--- config.mk ---
export PLATFORM = asap7
export DESIGN_NAME = ps2_host_tx_flat
export DESIGN_NICKNAME = d
export VERILOG_FILES = /design/src/rtl/ps2_host_tx_if.sv /design/src/rtl/ps2_host_tx.sv /design/src/flat_wrapper.sv
export SDC_FILE = /design/constraint.sdc
export NUM_CORES = 1
export LEC_CHECK = 0
export ABC_AREA = 1
export CORE_ASPECT_RATIO = 1.75
export CORE_MARGIN = 1
export CORE_UTILIZATION = 55
export CORNER = BC
export CTS_CLUSTER_DIAMETER = 15
export DETAILED_ROUTE_END_ITERATION = 16
export DONT_BUFFER_PORTS = 1
export GPL_TIMING_DRIVEN = 0
export PLACE_DENSITY = 0.79
export SLEW_MARGIN = 20
export SYNTH_ARGS = -nofsm -noshare
export SYNTH_HDL_FRONTEND = slang
export SYNTH_SLANG_ARGS = --single-unit
--- constraint.sdc ---
# times in ps, capacitances in fF
create_clock -name clk -period 250 [get_ports clk]
set_clock_uncertainty 10 [all_clocks]
set_input_delay 37.5 -clock clk [delete_from_list [all_inputs] [get_ports clk]]
set_output_delay 37.5 -clock clk [all_outputs]
set_load 2 [all_outputs]
--- src/rtl/ps2_host_tx_if.sv ---
// Command handshake between a requester and the PS/2 host transmitter.
interface ps2_host_tx_if;
   logic [7:0] tx_data;
   logic       tx_valid;
   logic       tx_ready;
   logic       tx_done;
   logic [1:0] tx_err;
   logic       tx_err_stb;

   modport master (
      output tx_data, tx_valid,
      input  tx_ready, tx_done, tx_err, tx_err_stb
   );

   modport slave (
      input  tx_data, tx_valid,
      output tx_ready, tx_done, tx_err, tx_err_stb
   );
endinterface

--- src/rtl/ps2_host_tx.sv ---
// PS/2 host-to-device transmitter: inhibits the bus, issues a start bit, then
// shifts one command byte out on device clock falls and checks the device ACK.
module ps2_host_tx #(
   parameter int unsigned INHIBIT_CYCLES = 10000,
   parameter int unsigned START_CYCLES   = 200,
   parameter int unsigned TIMEOUT_CYCLES = 2000000,
   parameter int unsigned FILTER_LEN     = 4
) (
   input  logic           clk,
   input  logic           clrn,
   ps2_host_tx_if.slave   tx,
   output logic           rx_block,
   input  logic           ps2_clk_in,
   input  logic           ps2_data_in,
   output logic           ps2_clk_oe,
   output logic           ps2_data_oe
);

   localparam int unsigned MAX_A = (INHIBIT_CYCLES > START_CYCLES) ? INHIBIT_CYCLES : START_CYCLES;
   localparam int unsigned MAX_P = (MAX_A > TIMEOUT_CYCLES) ? MAX_A : TIMEOUT_CYCLES;
   localparam int unsigned CNT_W = $clog2(MAX_P + 1);
   localparam int unsigned FLT_W = $clog2(FILTER_LEN + 1);
   localparam int unsigned N_W   = 4;

   typedef enum logic [2:0] {
      S_IDLE, S_INHIBIT, S_START, S_SEND, S_ACK, S_WAIT_IDLE, S_ERR
   } state_t;

   // Input conditioning: 2-FF synchronizers, glitch filter on the clock line
   logic [1:0]       clk_s;
   logic [1:0]       dat_s;
   logic [FLT_W-1:0] flt_cnt;
   logic             filt_q;
   logic             filt_d1;
   logic             fall_c;

   always_ff @(posedge clk or negedge clrn) begin
      if (!clrn) begin
         clk_s   <= 2'b11;
         dat_s   <= 2'b11;
         flt_cnt <= '0;
         filt_q  <= 1'b1;
         filt_d1 <= 1'b1;
      end else begin
         clk_s   <= {clk_s[0], ps2_clk_in};
         dat_s   <= {dat_s[0], ps2_data_in};
         filt_d1 <= filt_q;
         if (clk_s[1] != filt_q) begin
            if (flt_cnt == FLT_W'(FILTER_LEN - 1)) begin
               filt_q  <= clk_s[1];
               flt_cnt <= '0;
            end else begin
               flt_cnt <= flt_cnt + FLT_W'(1);
            end
         end else begin
            flt_cnt <= '0;
         end
      end
   end

   assign fall_c = filt_d1 & ~filt_q;

   // FSM and registered outputs
   state_t           state_q, state_d;
   logic [CNT_W-1:0] cnt_q, cnt_d;
   logic [CNT_W-1:0] tmo_q, tmo_d;
   logic [N_W-1:0]   n_q, n_d;
   logic [7:0]       data_q, data_d;
   logic             par_q, par_d;
   logic             ready_q, ready_d;
   logic             done_q, done_d;
   logic [1:0]       err_q, err_d;
   logic             stb_q, stb_d;
   logic             rxb_q, rxb_d;
   logic             clk_oe_q, clk_oe_d;
   logic             data_oe_q, data_oe_d;
   logic [1:0]       err_req;
   logic             tmo_hit;

   always_ff @(posedge clk or negedge clrn) begin
      if (!clrn) begin
         state_q   <= S_IDLE;
         cnt_q     <= '0;
         tmo_q     <= '0;
         n_q       <= '0;
         data_q    <= '0;
         par_q     <= 1'b0;
         ready_q   <= 1'b1;
         done_q    <= 1'b0;
         err_q     <= 2'd0;
         stb_q     <= 1'b0;
         rxb_q     <= 1'b0;
         clk_oe_q  <= 1'b0;
         data_oe_q <= 1'b0;
      end else begin
         state_q   <= state_d;
         cnt_q     <= cnt_d;
         tmo_q     <= tmo_d;
         n_q       <= n_d;
         data_q    <= data_d;
         par_q     <= par_d;
         ready_q   <= ready_d;
         done_q    <= done_d;
         err_q     <= err_d;
         stb_q     <= stb_d;
         rxb_q     <= rxb_d;
         clk_oe_q  <= clk_oe_d;
         data_oe_q <= data_oe_d;
      end
   end

   always_comb begin
      state_d   = state_q;
      cnt_d     = cnt_q;
      tmo_d     = tmo_q;
      n_d       = n_q;
      data_d    = data_q;
      par_d     = par_q;
      ready_d   = ready_q;
      done_d    = 1'b0;
      err_d     = 2'd0;
      stb_d     = 1'b0;
      rxb_d     = rxb_q;
      clk_oe_d  = clk_oe_q;
      data_oe_d = data_oe_q;
      err_req   = 2'd0;
      tmo_hit   = 1'b0;

      // Inter-fall watchdog; a fall on the terminal cycle still clears it
      if (state_q == S_SEND || state_q == S_ACK || state_q == S_WAIT_IDLE) begin
         if (fall_c) begin
            tmo_d = '0;
         end else if (tmo_q == CNT_W'(TIMEOUT_CYCLES - 1)) begin
            tmo_hit = 1'b1;
         end else begin
            tmo_d = tmo_q + CNT_W'(1);
         end
      end

      case (state_q)
         S_IDLE: begin
            if (tx.tx_valid) begin
               data_d    = tx.tx_data;
               par_d     = ~^tx.tx_data;
               state_d   = S_INHIBIT;
               ready_d   = 1'b0;
               rxb_d     = 1'b1;
               clk_oe_d  = 1'b1;
               data_oe_d = 1'b0;
               cnt_d     = '0;
            end
         end
         S_INHIBIT: begin
            if (cnt_q == CNT_W'(INHIBIT_CYCLES - 1)) begin
               state_d   = S_START;
               cnt_d     = '0;
               data_oe_d = 1'b1;
            end else begin
               cnt_d = cnt_q + CNT_W'(1);
            end
         end
         S_START: begin
            if (cnt_q == CNT_W'(START_CYCLES - 1)) begin
               state_d  = S_SEND;
               cnt_d    = '0;
               clk_oe_d = 1'b0;
               n_d      = '0;
               tmo_d    = '0;
            end else begin
               cnt_d = cnt_q + CNT_W'(1);
            end
         end
         S_SEND: begin
            if (fall_c) begin
               n_d = n_q + N_W'(1);
               if (n_q < N_W'(8)) begin
                  data_oe_d = ~data_q[n_q[2:0]];
               end else if (n_q == N_W'(8)) begin
                  data_oe_d = ~par_q;
               end else begin
                  data_oe_d = 1'b0;
                  state_d   = S_ACK;
               end
            end else if (tmo_hit) begin
               err_req = 2'd1;
            end
         end
         S_ACK: begin
            if (fall_c) begin
               n_d = n_q + N_W'(1);
               if (dat_s[1]) begin
                  err_req = 2'd2;
               end else begin
                  state_d = S_WAIT_IDLE;
               end
            end else if (tmo_hit) begin
               err_req = 2'd1;
            end
         end
         S_WAIT_IDLE: begin
            if (filt_q && dat_s[1]) begin
               state_d = S_IDLE;
               done_d  = 1'b1;
               ready_d = 1'b1;
               rxb_d   = 1'b0;
            end else if (tmo_hit) begin
               err_req = 2'd1;
            end
         end
         S_ERR: begin
            state_d = S_IDLE;
            ready_d = 1'b1;
            rxb_d   = 1'b0;
         end
         default: begin
            state_d = S_IDLE;
            ready_d = 1'b1;
            rxb_d   = 1'b0;
         end
      endcase

      if (err_req != 2'd0) begin
         state_d   = S_ERR;
         stb_d     = 1'b1;
         err_d     = err_req;
         clk_oe_d  = 1'b0;
         data_oe_d = 1'b0;
      end
   end

   assign tx.tx_ready   = ready_q;
   assign tx.tx_done    = done_q;
   assign tx.tx_err     = err_q;
   assign tx.tx_err_stb = stb_q;
   assign rx_block      = rxb_q;
   assign ps2_clk_oe    = clk_oe_q;
   assign ps2_data_oe   = data_oe_q;

endmodule
--- src/flat_wrapper.sv ---
// flat-port wrapper written by rule: the top's interface ports become plain ports
module ps2_host_tx_flat 
#(
   parameter int unsigned INHIBIT_CYCLES = 10000,
   parameter int unsigned START_CYCLES   = 200,
   parameter int unsigned TIMEOUT_CYCLES = 2000000,
   parameter int unsigned FILTER_LEN     = 4
)
  (clk, clrn, rx_block, ps2_clk_in, ps2_data_in, ps2_clk_oe, ps2_data_oe, tx_tx_data, tx_tx_valid, tx_tx_ready, tx_tx_done, tx_tx_err, tx_tx_err_stb);
  ps2_host_tx_if tx_i ();
  input  logic clk;
  input  logic clrn;
  output logic rx_block;
  input  logic ps2_clk_in;
  input  logic ps2_data_in;
  output logic ps2_clk_oe;
  output logic ps2_data_oe;
  input wire logic [$bits(tx_i.tx_data)-1:0] tx_tx_data;
  input wire logic [$bits(tx_i.tx_valid)-1:0] tx_tx_valid;
  output wire logic [$bits(tx_i.tx_ready)-1:0] tx_tx_ready;
  output wire logic [$bits(tx_i.tx_done)-1:0] tx_tx_done;
  output wire logic [$bits(tx_i.tx_err)-1:0] tx_tx_err;
  output wire logic [$bits(tx_i.tx_err_stb)-1:0] tx_tx_err_stb;
  assign tx_i.tx_data = tx_tx_data;
  assign tx_i.tx_valid = tx_tx_valid;
  assign tx_tx_ready = tx_i.tx_ready;
  assign tx_tx_done = tx_i.tx_done;
  assign tx_tx_err = tx_i.tx_err;
  assign tx_tx_err_stb = tx_i.tx_err_stb;
  ps2_host_tx #(.INHIBIT_CYCLES(INHIBIT_CYCLES), .START_CYCLES(START_CYCLES), .TIMEOUT_CYCLES(TIMEOUT_CYCLES), .FILTER_LEN(FILTER_LEN)) u_core (.clk(clk), .clrn(clrn), .tx(tx_i), .rx_block(rx_block), .ps2_clk_in(ps2_clk_in), .ps2_data_in(ps2_data_in), .ps2_clk_oe(ps2_clk_oe), .ps2_data_oe(ps2_data_oe));
endmodule
--- asap7_excerpts/config.mk ---
# From asap7/config.mk (excerpt)
# A value set with ?= is a default, which the design's own settings replace.
export DONT_USE_CELLS          = *x1p*_ASAP7* *xp*_ASAP7*
export DONT_USE_CELLS          += SDF* ICG*
export MIN_ROUTING_LAYER       ?= M2
export MIN_CLK_ROUTING_LAYER   ?= M4
export MAX_ROUTING_LAYER       ?= M7
--- asap7_excerpts/tech.lef ---
# From asap7/lef/asap7_tech_1x_201209.lef (excerpt)
LAYER M1
  TYPE ROUTING ;
  DIRECTION VERTICAL ;
  PITCH 0.036 ;
  WIDTH 0.018 ;
END M1
LAYER M2
  TYPE ROUTING ;
  DIRECTION HORIZONTAL ;
  WIDTH 0.018 ;
  PITCH 0.045 0.036 ;
END M2
LAYER M3
  TYPE ROUTING ;
  DIRECTION VERTICAL ;
  PITCH 0.036 ;
  WIDTH 0.018 ;
END M3
LAYER M4
  TYPE ROUTING ;
  DIRECTION HORIZONTAL ;
  PITCH 0.048 ;
  WIDTH 0.024 ;
END M4
LAYER M5
  TYPE ROUTING ;
  DIRECTION VERTICAL ;
  PITCH 0.048 ;
  WIDTH 0.024 ;
END M5
LAYER M6
  TYPE ROUTING ;
  DIRECTION HORIZONTAL ;
  PITCH 0.064 ;
  WIDTH 0.032 ;
END M6
LAYER M7
  TYPE ROUTING ;
  DIRECTION VERTICAL ;
  PITCH 0.064 ;
  WIDTH 0.032 ;
  TYPE ROUTING ;
  DIRECTION VERTICAL ;
END M7
# From asap7/lef/asap7sc7p5t_28_R_1x_220121a.lef (excerpt)
SITE asap7sc7p5t
  CLASS CORE ;
  SIZE 0.054 BY 0.270 ;
END asap7sc7p5t
--- asap7_excerpts/setRC.tcl ---
# From asap7/setRC.tcl (excerpt)
# Resistance in kohm and capacitance in fF, per um of wire. Final timing uses extracted values instead.
set_layer_rc -layer M2 -resistance 4.62311E-02 -capacitance 1.84542E-01
set_layer_rc -layer M3 -resistance 3.63251E-02 -capacitance 1.53955E-01
set_layer_rc -layer M4 -resistance 2.03083E-02 -capacitance 1.89434E-01
set_layer_rc -layer M5 -resistance 1.93005E-02 -capacitance 1.71593E-01
set_layer_rc -layer M6 -resistance 1.18619E-02 -capacitance 1.76146E-01
set_layer_rc -layer M7 -resistance 1.25311E-02 -capacitance 1.47030E-01
set_wire_rc -signal -resistance 3.23151E-02 -capacitance 1.73323E-01
set_wire_rc -clock -resistance 5.13971E-02 -capacitance 1.44549E-01
--- asap7_excerpts/cells.lib ---
/* Parts of the Liberty data used for synthesis and timing (excerpt, values as in the source). It
   holds, for a selection of cell families, the type with the most instances after synthesis of the
   first run. It also covers part of the worst setup path after synthesis of the first run. Some of
   that path's arcs have their delay table, with only the index points near the path's slews and
   loads. Further tables are examples, with their first few index points only. All files have the
   units and conditions of the first. Other cells, attributes and tables are omitted. */
/* asap7/lib/NLDM/asap7sc7p5t_INVBUF_RVT_FF_nldm_220122.lib.gz */
library (asap7sc7p5t_INVBUF_RVT_FF_nldm_211120) {
  delay_model : table_lookup;
  capacitive_load_unit (1,ff);
  leakage_power_unit : "1pW";
  time_unit : "1ps";
  voltage_unit : "1V";
  nom_temperature : 0;
  nom_voltage : 0.77;
  operating_conditions (PVT_0P77V_0C) {
    process : 1;
    temperature : 0;
    voltage : 0.77;
  }
  lu_table_template (delay_template_7x7_x1) {
    variable_1 : input_net_transition;
    variable_2 : total_output_net_capacitance;
  }
  cell (INVx2_ASAP7_75t_R) {
    area : 0.05832;
    pin (Y) {
      direction : output;
      function : "!A";
      max_capacitance : 92.16;
      timing () {
        related_pin : "A";
        timing_sense : negative_unate;
        timing_type : combinational;
        cell_rise (delay_template_7x7_x1) {
          index_1 ("20, 40, 80");
          index_2 ("5.76, 11.52");
          values ( \
            "15.8389, 23.4689", \
            "21.1601, 30.3434", \
            "28.4331, 40.8575" \
          );
        }
      }
    }
    pin (A) {
      direction : input;
      capacitance : 1.32045;
    }
  }
}
/* asap7/lib/NLDM/asap7sc7p5t_OA_RVT_FF_nldm_211120.lib.gz */
library (asap7sc7p5t_OA_RVT_FF_nldm_211120) {
  lu_table_template (delay_template_7x7_x1) {
    variable_1 : input_net_transition;
    variable_2 : total_output_net_capacitance;
  }
  cell (OAI21x1_ASAP7_75t_R) {
    area : 0.11664;
    pin (Y) {
      direction : output;
      function : "(!A1 * !A2) + (!B)";
      max_capacitance : 46.08;
      timing () {
        related_pin : "A2";
        timing_sense : negative_unate;
        timing_type : combinational;
        cell_rise (delay_template_7x7_x1) {
          index_1 ("20, 40, 80");
          index_2 ("0.72, 1.44");
          values ( \
            "10.6223, 12.7978", \
            "13.2696, 15.9262", \
            "17.2274, 20.5181" \
          );
        }
      }
    }
    pin (A1) {
      direction : input;
      capacitance : 1.23921;
    }
    pin (A2) {
      direction : input;
      capacitance : 1.07892;
    }
    pin (B) {
      direction : input;
      capacitance : 1.37889;
    }
  }
}
/* asap7/lib/NLDM/asap7sc7p5t_SIMPLE_RVT_FF_nldm_211120.lib.gz */
library (asap7sc7p5t_SIMPLE_RVT_FF_nldm_250407) {
  lu_table_template (delay_template_7x7) {
    variable_1 : input_net_transition;
    variable_2 : total_output_net_capacitance;
  }
  cell (NAND2x1_ASAP7_75t_R) {
    area : 0.08748;
    cell_leakage_power : 73.0228;
    leakage_power () {
      value : 73.0228;
    }
    pin (Y) {
      direction : output;
      function : "(!A) + (!B)";
      max_capacitance : 46.08;
    }
    pin (A) {
      direction : input;
      capacitance : 1.07898;
    }
    pin (B) {
      direction : input;
      capacitance : 1.08055;
    }
  }
  cell (NAND2x2_ASAP7_75t_R) {
    area : 0.1458;
    pin (Y) {
      direction : output;
      function : "(!A) + (!B)";
      max_capacitance : 92.16;
      timing () {
        related_pin : "B";
        timing_sense : negative_unate;
        timing_type : combinational;
        cell_rise (delay_template_7x7) {
          index_1 ("20, 40");
          index_2 ("2.88, 5.76, 11.52");
          values ( \
            "12.9648, 17.418, 25.23", \
            "17.103, 22.9483, 32.1045" \
          );
        }
      }
    }
    pin (A) {
      direction : input;
      capacitance : 2.09909;
    }
    pin (B) {
      direction : input;
      capacitance : 2.22176;
    }
  }
  cell (NOR2x1_ASAP7_75t_R) {
    area : 0.08748;
    cell_leakage_power : 45.8729;
    leakage_power () {
      value : 45.8729;
    }
    pin (Y) {
      direction : output;
      function : "(!A * !B)";
      max_capacitance : 46.08;
    }
    pin (A) {
      direction : input;
      capacitance : 1.08944;
    }
    pin (B) {
      direction : input;
      capacitance : 1.10419;
    }
  }
}
/* asap7/lib/NLDM/asap7sc7p5t_SEQ_RVT_FF_nldm_220123.lib */
library (asap7sc7p5t_SEQ_RVT_FF_nldm_220123) {
  lu_table_template (delay_template_7x7) {
    variable_1 : input_net_transition;
    variable_2 : total_output_net_capacitance;
  }
  power_lut_template (passive_power_template_7x1) {
    variable_1 : input_transition_time;
  }
  cell (DFFASRHQNx1_ASAP7_75t_R) {
    area : 0.37908;
    leakage_power () {
      value : 190.671;
    }
    pin (QN) {
      direction : output;
      function : "IQN";
      max_capacitance : 46.08;
      timing () {
        related_pin : "CLK";
        timing_sense : non_unate;
        timing_type : rising_edge;
        cell_fall (delay_template_7x7) {
          index_1 ("5, 10");
          index_2 ("5.76, 11.52, 23.04");
          values ( \
            "56.3899, 71.9257, 99.6584", \
            "57.9249, 73.4601, 101.169" \
          );
        }
      }
    }
    pin (CLK) {
      direction : input;
      capacitance : 0.503152;
      internal_power () {
        when : "(!D * !RESETN * !SETN * !QN)";
        rise_power (passive_power_template_7x1) {
          index_1 ("5, 10");
          values ( \
            "0.3345, 0.32966" \
          );
        }
      }
    }
    pin (D) {
      direction : input;
      capacitance : 0.623429;
    }
    pin (RESETN) {
      direction : input;
      capacitance : 0.802909;
    }
    pin (SETN) {
      direction : input;
      capacitance : 1.16446;
    }
    ff (IQN,IQNN) {
      clear : "!SETN";
      clocked_on : "CLK";
      next_state : "!D";
      preset : "!RESETN";
    }
  }
}
Yosys cells after proc, flatten, opt, wreduce, memory -nomap -nowiden
Index checks and enable logic that the tools add are counted.
Operators by class
  add/sub/neg operators: 4
  magnitude comparators: 2
  equal/unequal tests: 24
  mux-type cells: 55
  bitwise gates (word level): 5
  reductions and logical operators: 20
Operators by type and width (count)
  $mux 21: 8
  $pmux 21 s3: 1
  $add 21x1->21 const B: 2
  $mux 3: 12
  $eq 21x14->1 const B: 1
  $eq 21x21->1 const B: 1
  $eq 21x8->1 const B: 1
  $mux 1: 20
  $pmux 3 s6: 1
  $ne 3x3->1 const B: 4
  $eq 3x2->1 const B: 3
  $ne 3x2->1 const B: 3
  $pmux 1 s3: 3
  $reduce_and 3->1: 3
  $reduce_and 9->1: 1
  $mux 2: 4
  $mux 4: 2
  $pmux 4 s2: 1
  $reduce_xnor 8->1: 1
  $eq 3x3->1 const B: 2
  $ne 3x1->1 const B: 2
  $pmux 2 s3: 1
  $reduce_and 2->1: 3
  $reduce_bool 3->1: 2
  other kinds (21): 28
Storage, ports and cells
  register bits after elaboration: 75
  bits of input ports: 13
  logic and storage cells: 128

Logic depth before layout (Yosys ltp)
Gate-level depths: netlist of the first run.
  depth after elaboration: 10
  gate-level depth with buffers: 11
  mapped depth without buffers: 10

Least setup slack after synthesis of the first run
No wires, ideal clock.
  path type: register to register
  from: register u_core.state_q[0]
  to: register u_core.cnt_q[1]
  data arrival time: 210.8 ps
  slack: 14.4 ps
  cell stages (with the launch flop): 8
  buffers on the path: 0
  path through: DFFASRHQNx1 INVx2 AND3x1 NOR2x1 NAND2x2 INVx1 OAI21x1 AND3x1
On the way
  cells in the longest elaborated chain, start to end: 3
RTL lines
  start, declared: RTL line ps2_host_tx.sv:64  | state_t state_q, state_d;
  start signal, assigned: RTL line ps2_host_tx.sv:96  | state_q <= state_d;
  $eq 3x1->1, or another cell as far along: RTL line ps2_host_tx.sv:140  | case (state_q)
  $reduce_bool 3->1 (no source line) or $ne 2x2->1 (tied branches)
  $reduce_and 2->1 (no source line)
  end signal, assigned: RTL line ps2_host_tx.sv:97  | cnt_q <= cnt_d;
  end, declared: RTL line ps2_host_tx.sv:65  | logic [CNT_W-1:0] cnt_q, cnt_d;
Several ways; a longest one is shown, not always the timed one.
A chain may end at the register's enable or synchronous reset.

Worst setup path in the final report of the first run
  from: register u_core.state_q[1]
  to: register u_core.tmo_q[13]
On the way
  cells in the longest elaborated chain, start to end: 6
RTL lines
  $eq 3x2->1 or $eq 3x3->1 (tied branches): RTL line ps2_host_tx.sv:130  | if (state_q == S_SEND || state_q == S_ACK || state_q == S_WAIT_IDLE) begin
  $logic_or 1x1->1 (2 in a row): RTL line ps2_host_tx.sv:130
  $mux 21: RTL line ps2_host_tx.sv:130
  $mux 21: RTL line ps2_host_tx.sv:163  | if (cnt_q == CNT_W'(START_CYCLES - 1)) begin
  $mux 21 *: RTL line ps2_host_tx.sv:140
  via u_core.tmo_d[13]: RTL line ps2_host_tx.sv:66  | logic [CNT_W-1:0] tmo_q, tmo_d;
  end signal, assigned: RTL line ps2_host_tx.sv:98  | tmo_q <= tmo_d;
  end, declared: RTL line ps2_host_tx.sv:66
The timed path passes the listed nets; every way through them passes the cells marked *.

The excerpt's cells in the synthesized netlist of the first run
Cells by type
  NAND2x1: count 88, area of all instances 7.698 µm²
  NOR2x1: count 88, area of all instances 7.698 µm²
  DFFASRHQNx1: count 75, area of all instances 28.431 µm²
  OAI21x1: count 30, area of all instances 3.499 µm²
  INVx2: count 5, area of all instances 0.292 µm²
  NAND2x2: count 3, area of all instances 0.437 µm²
  other types (25): count 271, area of all instances 25.019 µm²
  total: count 560, area of all instances 73.075 µm²

Slew, load and delay along the worst setup path after synthesis of the first run
No wires, ideal clock.
Launch
  path type: register to register
  launch clock arrival: 0.0 ps
Arcs
  DFFASRHQNx1: pins CLK->QN, transitions rise->fall, input transition 0.0 ps, output load 7.62 fF, cell delay 59.9 ps
  INVx2: pins A->Y, transitions fall->rise, input transition 49.0 ps, output load 5.99 fF, cell delay 23.2 ps
  AND3x1: pins A->Y, transitions rise->rise, input transition 28.8 ps, output load 2.84 fF, cell delay 28.3 ps
  NOR2x1: pins B->Y, transitions rise->fall, input transition 21.7 ps, output load 3.54 fF, cell delay 17.6 ps
  NAND2x2: pins B->Y, transitions fall->rise, input transition 27.1 ps, output load 6.99 fF, cell delay 21.2 ps
  INVx1: pins A->Y, transitions rise->fall, input transition 30.5 ps, output load 7.83 fF, cell delay 29.2 ps
  OAI21x1: pins A2->Y, transitions fall->rise, input transition 42.7 ps, output load 0.65 fF, cell delay 13.3 ps
  AND3x1: pins C->Y, transitions rise->rise, input transition 15.4 ps, output load 0.62 fF, cell delay 18.1 ps
At the end point
  data arrival time: 210.8 ps
  data required time: 225.1 ps
  slack: 14.4 ps

==> flow_metrics.py, run 1 <==
metrics = {
    "timing": {
        "setup_tns_ps": 0,
        "tightest_slew_ps": 104.8,
        "max_freq_mhz": 4085,
        "final_hold_viol_count": 0,
        "grt_setup_unrepaired": "yes",
        "slew_headroom_pct": 67.25,
        "post-route-period-util_pct": 97.92,
        "finalCriticalPeriod_ps": 244.8,
        "finalSetupViolations": 0,
        "slew_violations": 0,
        "hold_ws_ps": 1.898,
    },
    "cells_and_area": {
        "layout_common_cells": "88 x NOR2x1, 87 x NAND2x1, 75 x DFFASRHQNx1, 75 x TIEHIx1, 73 x INVx1",
        "drive_gt1_share_pct": 19.57,
        "n_fill_cell": 696,
        "seq_area_sq_um": 28.43,
        "utilization_pct": 64.87,
        "multi_input_area_sq_um": 39.57,
        "layout_commonest_cell": "NOR2x1",
        "finalNetCount": 698,
        "syn2layout_area_growth_pct": 15.96,
        "antenna_cells": 0,
        "postLayoutCellArea_sq_um": 84.74,
    },
    "logic_synthesis": {
        "yosys_register_bits": 75,
        "yosysWarnings": 1,
        "postSynth.asyncResetShare_pct": 100.0,
        "postSynthAreaPerCell_sq_um": 0.1305,
        "ys_seq_area_share_pct": 38.91,
        "syn_area_sq_um": 73.08,
        "synthCells": 560,
        "yosys.cell_types.count": 31,
        "synth_top_flop_cell": "DFFASRHQNx1",
    },
    "global_routing": {
        "grt_max_degree": 68,
        "grt_pass1_wl_mm": 2.237,
        "grt_remaining_overflow": 0,
        "grtUsagem2_pct": 16.78,
        "track_usage_pct": 9.502,
        "m4_usage_pct": 2.059,
        "grtUsagem3_pct": 23.66,
        "grt_busiest_layer": "M3",
        "grt_pass1_vias": 4873,
    },
    "critical_path": {
        "worstPathArrival_ps": 269,
        "critPathKind": "register to register",
        "cp_num_buf_inv": 2,
        "slowest_delay_ps": 55,
        "cp.required_ps": 274,
        "worst_setup_path_start_kind": "register",
        "cp_max_fo": 8,
        "crit_family": "compound AO/OA/AOI/OAI gates",
        "endpoint_kind": "register",
        "crit_chain": "INVx3, NOR2x1, AOI21x1, INVx2, OAI21x1, NOR2x1, XOR2x2, NOR2x1",
        "r2r_slack_ps": 5,
        "crit_slowest_cell": "DFFASRHQNx1",
        "cp_common_cell": "NOR2x1",
    },
    "power": {
        "powerDensity_mw_per_mm2": 8813,
        "p_comb_share_pct": 11.5,
        "pwr-share-clk_pct": 44.1,
        "ir_drop_uv": 4051,
        "p_sw_share_pct": 29.70,
        "power.switching_mw": 0.2218,
        "pwr-share-seq_pct": 44.3,
        "power_leakage_nw": 46.56,
        "intPower_mw": 0.5250,
    },
    "placed_design": {
        "placed_area_sq_um": 79.58,
        "dp_hpwl_mm": 1.040,
        "port-buffer-count": 0,
        "gp_congestion": 0.6188,
    },
    "routing": {
        "routed_wl_mm": 1.370,
        "wire_per_inst_um": 1.708,
        "vias": 4964,
        "viasPerCell": 6.190,
        "antenna_left": 0,
        "first_pass_iters": 4,
        "route.detailed.drc": 0,
        "drtIter0Drc": 92,
    },
    "die": {
        "die_x_um": 10.71,
        "die_area_sq_um": 184.8,
        "num_io_pins": 21,
        "core_sq_um": 130.6,
        "die_h_um": 17.25,
        "start_util_pct": 55.94,
        "rows": 56,
    },
    "clock_network": {
        "cts_tree": "done",
        "cts-root-buf": "BUFx4",
        "cts_num_sinks": 75,
        "cts_buffers": 9,
        "clock_path_buffers": 2,
        "htreeDepth": 3,
        "clkSlewWorstSetupHoldPaths_ps": 17,
        "insertion_delay_ps": 48,
    },
    "run_status": {
        "outcome": "finished clean",
    },
    "min_path": {
        "min_path_type": "primary input to register",
    },
    "flow_run": {
        "maxCapViolCount": 0,
    },
}
[tightest hold or removal path, cell delays in order]
cell and delay [ps]:
BUFx2 11, AND3x1 11, AO21x1 12
[state kept, by name (all words and copies together) (netlist names)]
signal / flops
u_core.cnt_q: 21
u_core.tmo_q: 21
u_core.data_q: 8
u_core.n_q: 4
u_core.flt_cnt: 3
u_core.state_q: 3
u_core.clk_s: 2
u_core.dat_s: 2
u_core.tx.tx_err: 2
u_core.filt_d1: 1
u_core.filt_q: 1
u_core.par_q: 1
u_core.ps2_clk_oe: 1
u_core.ps2_data_oe: 1
u_core.rx_block: 1
u_core.tx.tx_done: 1
u_core.tx.tx_err_stb: 1
u_core.tx.tx_ready: 1
[cell usage after synthesis, drive strengths merged, types with 7 or more instances]
library cell,instances,area share [%]
NOR3,7,1.5
INV,81,5.0
AO21,28,3.4
DFFASRHQN,75,39
AOI21,24,3.8
OAI21,30,4.8
AND3,29,3.5
XOR2,19,4.2
BUF,16,1.9
NOR2,91,11
AND2,17,2.0
NAND2,91,11
NAND3,11,2.4
[logic make-up after synthesis]
group	after synthesis	synth area share [%]
compound gates	99	15.04
xor+xnor	20	4.389
buf+inv	97	6.963
flops	75	38.91
other cells	1	0.05986
simple gates	268	34.64
[timing repair]
item,in CTS,in global routing
setup endpoints to repair,27,21
setup buffers,4,9
hold buffers,27,0
hold endpoints to repair,86,0
pin swaps,0,1
cloned,0,0
[stage by stage]
| step | cells | setup slack (ps) | power (mW) |
|---|---|---|---|
| CTS | 793 | 1.205 | 0.7517 |
| floorplan | 634 | 14.37 | 0.4021 |
| finish | 802 | 5.191 | 0.7468 |
| global placement | 746 | -10.13 | 0.4065 |
| detailed placement | 746 | -12.85 | 0.4077 |
| global route | 802 | -0.2300 | 0.7680 |
[per-layer routing]
metal | wire length [um] | up-vias
M1 | - | 1949
M2 | 388 | 2761
M3 | 851 | 220
M4 | 88 | 34
M5 | 42 | 0
M6 | 0 | 0
M7 | 0 | -
[path summary, 6_finish.rpt]
check | from | end | cells past startpoint
min in group asynchronous | clrn | u_core.n_q[0] | 3
setup / recovery | u_core.state_q[1] | u_core.tmo_q[13] | 8
hold / removal | tx_tx_data[1] | u_core.data_q[1] | 3
max in group asynchronous | clrn | u_core.dat_s[0] | 3
hold reg to reg | u_core.clk_s[0] | u_core.clk_s[1] | 1
setup reg to reg | u_core.state_q[1] | u_core.tmo_q[13] | 8
[power by group through the flow]
stage	sequential [mW]	combinational (mW)	clock, mW
global placement	0.340	0.0669	0
detailed placement	0.340	0.0674	0
finish	0.331	0.0861	0.330
global route	0.331	0.0906	0.346
floorplan	0.339	0.0633	0
CTS	0.331	0.0857	0.335
[layout make-up]
class | instances | area share (%)
Clock inverter | 3 | 0.2581
Clock buffer | 13 | 1.927
Timing Repair Buffer | 40 | 3.785
Inverter | 81 | 4.353
Multi-Input combinational cell | 387 | 46.70
Buffer | 16 | 1.703
Tap cell | 112 | 3.854
Sequential cell | 75 | 33.55
Tie cell | 75 | 3.871
Note: power is estimated with default switching activity, not from simulation.
==> run 2: changes to the inputs <==
--- a/config.mk
+++ b/config.mk
@@ -6,13 +6,14 @@
 export NUM_CORES = 1
 export LEC_CHECK = 0
 export ABC_AREA = 1
-export CORE_ASPECT_RATIO = 1.75
 export CORE_MARGIN = 1
 export CORE_UTILIZATION = 55
 export CORNER = BC
 export CTS_CLUSTER_DIAMETER = 15
+export CTS_CLUSTER_SIZE = 30
 export DETAILED_ROUTE_END_ITERATION = 16
 export DONT_BUFFER_PORTS = 1
+export GPL_ROUTABILITY_DRIVEN = 0
 export GPL_TIMING_DRIVEN = 0
 export PLACE_DENSITY = 0.79
 export SLEW_MARGIN = 20
==> flow_metrics.py, run 2 (synthesis results as in run 1) <==
metrics = {
    "run_status": {
        "outcome": "finished clean",
    },
    "routing": {
        "viasPerCell": 6.331,
        "antenna_left": 0,
        "first_pass_iters": 3,
        "vias": 4875,
        "wire_per_inst_um": 1.603,
        "routed_wl_mm": 1.234,
        "route.detailed.drc": 0,
        "drtIter0Drc": 67,
    },
    "cells_and_area": {
        "largestRegisters": "u_core.cnt_q x21, u_core.tmo_q x21, u_core.data_q x8",
        "antenna_cells": 0,
        "drive_gt1_share_pct": 19.39,
        "syn2layout_area_growth_pct": 14.39,
        "finalNetCount": 696,
        "n_fill_cell": 648,
        "final-instance-count-excl-fill": 770,
        "layout_common_cells": "87 x NAND2x1, 87 x NOR2x1, 75 x DFFASRHQNx1, 75 x TIEHIx1, 72 x INVx1",
    },
    "power": {
        "power_leakage_nw": 46.20,
        "pwr-share-clk_pct": 42.4,
        "p_comb_share_pct": 11.7,
        "p_sw_share_pct": 30.42,
        "intPower_mw": 0.5038,
        "pwr-share-seq_pct": 45.8,
        "power.switching_mw": 0.2202,
        "powerDensity_mw_per_mm2": 8662,
        "ir_drop_uv": 4682,
        "totalPowerFinal_mw": 0.7240,
    },
    "timing": {
        "slew_violations": 0,
        "finalCriticalPeriod_ps": 242.6,
        "tightest_slew_ps": 103.0,
        "finalSetupViolations": 0,
        "post-route-period-util_pct": 97.05,
        "max_freq_mhz": 4122,
        "final_hold_viol_count": 0,
        "slew_headroom_pct": 67.82,
    },
    "clock_network": {
        "cts-root-buf": "BUFx4",
        "clock_path_buffers": 2,
        "cts_num_sinks": 75,
        "htreeDepth": 3,
        "cts_buffers": 9,
        "cts_tree": "done",
        "clkSlewWorstSetupHoldPaths_ps": 18,
        "insertion_delay_ps": 48,
    },
    "die": {
        "die_x_um": 13.53,
        "start_util_pct": 56.29,
        "rows": 42,
        "core_sq_um": 129.8,
        "num_io_pins": 21,
        "die_h_um": 13.53,
        "die_area_sq_um": 183.0,
    },
    "critical_path": {
        "rr_startpoint": "u_core.state_q[1]",
        "endpoint_kind": "register",
        "r2r-end": "u_core.data_q[6]",
        "cp_max_fo": 10,
        "critPathKind": "register to register",
        "worst_setup_path_start_kind": "register",
        "reg2regPathDepth": 8,
        "r2r_slack_ps": 7,
        "cp.required_ps": 275,
        "worstPathArrival_ps": 268,
    },
    "global_routing": {
        "grt_pass1_vias": 4589,
        "grt_max_degree": 76,
        "grt_remaining_overflow": 0,
        "grt_pass1_wl_mm": 2.088,
        "track_usage_pct": 8.878,
    },
    "min_path": {
        "min_path_type": "primary input to register",
        "hold_end": "u_core.data_q[7]",
        "worstHoldStart": "tx_tx_data[7]",
        "hold_path_depth": 3,
    },
    "placed_design": {
        "dp_hpwl_um": 913.7,
        "place_inst": 718,
        "port-buffer-count": 0,
    },
    "flow_run": {
        "maxCapViolCount": 0,
    },
}
==> run 2: what timing repair did <==
item	in CTS	in global routing
hold buffers	28	3
hold endpoints to repair	86	9
setup endpoints to repair	23	20
setup buffers	4	3
pin swaps	0	0
==> run 2: per-stage QoR <==
step	hold WS [ps]	utilization [%]	setup WS, ps	area (sq um)	setup TNS (ps)
after detailed placement	17.57	60.67	-9.376	78.76	-55.39
after global placement	17.58	60.67	-8.201	78.76	-42.70
after CTS	1.358	63.90	1.476	82.96	0
after global routing	0.09911	64.39	-0.7520	83.59	-0.7520
final	3.160	64.39	7.374	83.59	0
after floorplan	1.708	-	14.37	76.31	0
==> run 2: worst max path at each step <==
stage | startpoint | to | slack, ps | cells after the start
2_1_floorplan | u_core.state_q[0] | u_core.cnt_q[1] | 14 | 7
3_3_place_gp | u_core.state_q[0] | u_core.cnt_q[1] | -8 | 7
3_5_place_dp | u_core.state_q[0] | u_core.cnt_q[1] | -9 | 7
4_1_cts | u_core.state_q[1] | u_core.cnt_q[1] | 1 | 7
5_1_grt | u_core.state_q[1] | u_core.cnt_q[1] | -0.8 | 7
6_report | u_core.state_q[1] | u_core.data_q[6] | 7 | 8
==> run 2: metal layers <==
layer / track usage, % / routed length [um] / up-vias
M7: 0 / 0 / -
M2: 20.94 / 474 / 2672
M3: 17.70 / 622 / 228
M1: - / - / 1943
M6: 0 / 0 / 0
M5: 2.839 / 36 / 0
M4: 2.031 / 100 / 32
==> run 2: final cells by class <==
class                           instances  area [sq um]  share of cell area, %
Tap cell                               84         2.449                  2.930
Inverter                               81         3.703                  4.430
Clock inverter                          3        0.2624                 0.3140
Sequential cell                        75         28.43                  34.01
Multi-Input combinational cell        387         39.63                  47.41
Buffer                                 16         1.414                  1.692
Timing Repair Buffer                   38         3.033                  3.628
Clock buffer                           11         1.385                  1.657
Tie cell                               75         3.281                  3.925
==> run 2: worst max-delay path, stage by stage, from the launching register on <==
cell and delay, ps:
DFFASRHQNx1 60, INVx3 21, NOR2x1 26, NAND2x2 23, INVx2 20, BUFx2 31
NOR2x1 10, AO21x1 12, BUFx2 12
==> run 2: power by group through the flow <==
| stage | Clock (mW) | Sequential [mW] | Combinational [mW] |
|---|---|---|---|
| global placement | 0 | 0.340 | 0.0669 |
| floorplan | 0 | 0.339 | 0.0633 |
| detailed placement | 0 | 0.340 | 0.0669 |
| global route | 0.324 | 0.332 | 0.0898 |
| finish | 0.307 | 0.332 | 0.0850 |
| CTS | 0.311 | 0.332 | 0.0835 |
==> run 3: changes to the inputs <==
--- a/config.mk
+++ b/config.mk
@@ -16,6 +16,7 @@
 export GPL_ROUTABILITY_DRIVEN = 0
 export GPL_TIMING_DRIVEN = 0
 export PLACE_DENSITY = 0.79
+export SETUP_SLACK_MARGIN = 30.0
 export SLEW_MARGIN = 20
 export SYNTH_ARGS = -nofsm -noshare
 export SYNTH_HDL_FRONTEND = slang
==> flow_metrics.py, run 3 (synthesis results as in run 1) <==
metrics = {
    "run_status": {
        "outcome": "finished clean",
    },
    "routing": {
        "wire_per_inst_um": 1.674,
        "first_pass_iters": 4,
        "antenna_left": 0,
        "viasPerCell": 6.368,
        "route.detailed.drc": 0,
        "vias": 5368,
        "drtIter0Drc": 89,
        "routed_wl_mm": 1.411,
    },
    "placed_design": {
        "dp_hpwl_um": 918.3,
        "port-buffer-count": 0,
        "place_inst": 718,
        "pre_cts_slack_ps": -3.097,
    },
    "die": {
        "die_area_sq_um": 183.0,
        "num_io_pins": 21,
        "die_h_um": 13.53,
        "rows": 42,
        "core_sq_um": 129.8,
        "start_util_pct": 56.29,
        "die_x_um": 13.53,
    },
    "critical_path": {
        "worst_setup_path_start_kind": "register",
        "endpoint_kind": "register",
        "cp.required_ps": 274,
        "r2r_slack_ps": 27,
        "crit_chain": "INVx3, NOR2x2, AOI21x1, NOR2x1, AOI21x1, BUFx3, OAI21x1, AOI21x1",
        "crit_slowest_cell": "DFFASRHQNx1",
        "cp_max_fo": 6,
        "critPathKind": "register to register",
        "cp_common_cell": "AOI21x1",
        "r2r-end": "u_core.tmo_q[3]",
        "rr_startpoint": "u_core.state_q[1]",
        "worstPathArrival_ps": 248,
        "slowest_delay_ps": 54,
        "reg2regPathDepth": 8,
    },
    "clock_network": {
        "cts_buffers": 9,
        "cts_tree": "done",
        "cts_num_sinks": 75,
        "clock_path_buffers": 2,
        "htreeDepth": 3,
        "insertion_delay_ps": 48,
        "cts-root-buf": "BUFx4",
        "clkSlewWorstSetupHoldPaths_ps": 19,
    },
    "timing": {
        "max_freq_mhz": 4476,
        "finalCriticalPeriod_ps": 223.4,
        "tightest_slew_ps": 121.4,
        "post-route-period-util_pct": 89.37,
        "finalSetupViolations": 0,
        "slew_violations": 0,
        "setup_tns_ps": 0,
        "slew_headroom_pct": 62.05,
        "grt_setup_unrepaired": "yes",
        "final_hold_viol_count": 0,
        "setup_ws_ps": 26.56,
    },
    "global_routing": {
        "grt_pass1_wl_mm": 2.272,
        "track_usage_pct": 9.649,
        "grt_remaining_overflow": 0,
        "grt_max_degree": 76,
        "grt_pass1_vias": 4995,
    },
    "cells_and_area": {
        "antenna_cells": 0,
        "seq_area_sq_um": 28.43,
        "n_fill_cell": 592,
        "multi_input_area_sq_um": 40.63,
        "final-instance-count-excl-fill": 843,
        "largestRegisters": "u_core.cnt_q x21, u_core.tmo_q x21, u_core.data_q x8",
        "layout_commonest_cell": "NAND2x1",
        "syn2layout_area_growth_pct": 25.48,
        "drive_gt1_share_pct": 29.38,
        "layout_common_cells": "82 x NAND2x1, 81 x NOR2x1, 75 x DFFASRHQNx1, 75 x TIEHIx1, 71 x BUFx3",
        "utilization_pct": 70.63,
        "finalNetCount": 767,
    },
    "power": {
        "power.switching_mw": 0.2324,
        "power_leakage_nw": 57.97,
        "powerDensity_mw_per_mm2": 8264,
        "pwr-share-seq_pct": 43.8,
        "p_sw_share_pct": 30.68,
        "pwr-share-clk_pct": 44.4,
        "totalPowerFinal_mw": 0.7577,
        "intPower_mw": 0.5252,
        "ir_drop_uv": 6131,
        "p_comb_share_pct": 11.8,
    },
    "min_path": {
        "hold_end": "u_core.data_q[4]",
        "min_path_type": "primary input to register",
        "worstHoldStart": "tx_tx_data[4]",
        "hold_path_depth": 3,
    },
    "flow_run": {
        "maxCapViolCount": 0,
    },
}
## run 3: cell types whose count changed in the layout (fill, tap and decap cells not counted), moves of 2 or more
| cell | delta |
|---|---|
| AND2x2 | -2 |
| AND2x4 | +2 |
| BUFx3 | +63 |
| BUFx6f | +8 |
| INVx1 | -4 |
| INVx2 | +3 |
| NAND2x1 | -5 |
| NAND2x2 | +5 |
| NOR2x1 | -6 |
| NOR2x2 | +6 |
## run 3: final cells by class
type / count / area share, %
inverter: 81 / 4.166
timing repair buffer: 109 / 10.56
multi-input combinational: 387 / 44.32
clock buffer: 12 / 1.701
sequential: 75 / 31.01
buffer: 16 / 1.622
clock inverter: 4 / 0.3816
tie: 75 / 3.578
tap: 84 / 2.671
## run 3: metal layers
metal	vias to the layer above	GRT usage (%)	wire length, um
M1	2086	-	-
M2	2941	22.17	508
M3	310	20.21	746
M4	31	1.722	118
M5	0	2.932	38
M6	0	0	0
M7	-	0	0
## run 3: critical path, delay by kind of cell (launching register included)
family | cells | cell delay [ps]
DFF | 1 | 54
AOI/OAI and AO/OA | 4 | 71
buffers and inverters | 2 | 41
and+or+nand+nor | 2 | 29
## run 3: repair_timing
| action | 4_1_cts | 5_1_grt |
|---|---|---|
| cloned | 0 | 1 |
| setup endpoints to repair | 58 | 49 |
| hold buffers | 30 | 1 |
| pin swaps | 17 | 36 |
| endpoints found under the hold margin | 86 | 6 |
| setup buffers | 47 | 30 |
## run 3: power by group through the flow
stage / clock network [mW] / logic [mW] / registers (mW)
global route: 0.355 / 0.0939 / 0.332
CTS: 0.340 / 0.0862 / 0.331
floorplan: 0 / 0.0633 / 0.339
detailed placement: 0 / 0.0679 / 0.340
global placement: 0 / 0.0674 / 0.340
finish: 0.337 / 0.0894 / 0.332
## run 3: metrics by stage
step | instance area (sq um) | hold WS, ps
final | 91.69 | 3.459
after global routing | 91.69 | 0.2183
after CTS | 88.17 | 0.4940
after detailed placement | 79.13 | 17.57
after global placement | 79.13 | 17.58
after floorplan | 76.68 | 1.708
## run 3: worst max path at each step
stage	startpoint	to	slack, ps	cells after the start
global placement	u_core.state_q[1]	u_core.tmo_q[2]	-2	8
detailed placement	u_core.state_q[1]	u_core.tmo_q[2]	-3	8
finish	u_core.state_q[1]	u_core.tmo_q[3]	27	8
CTS	u_core.state_q[0]	u_core.tmo_q[0]	27	8
global route	u_core.cnt_q[3]	u_core.cnt_q[2]	19	9
floorplan	u_core.state_q[0]	u_core.state_q[1]	18	9
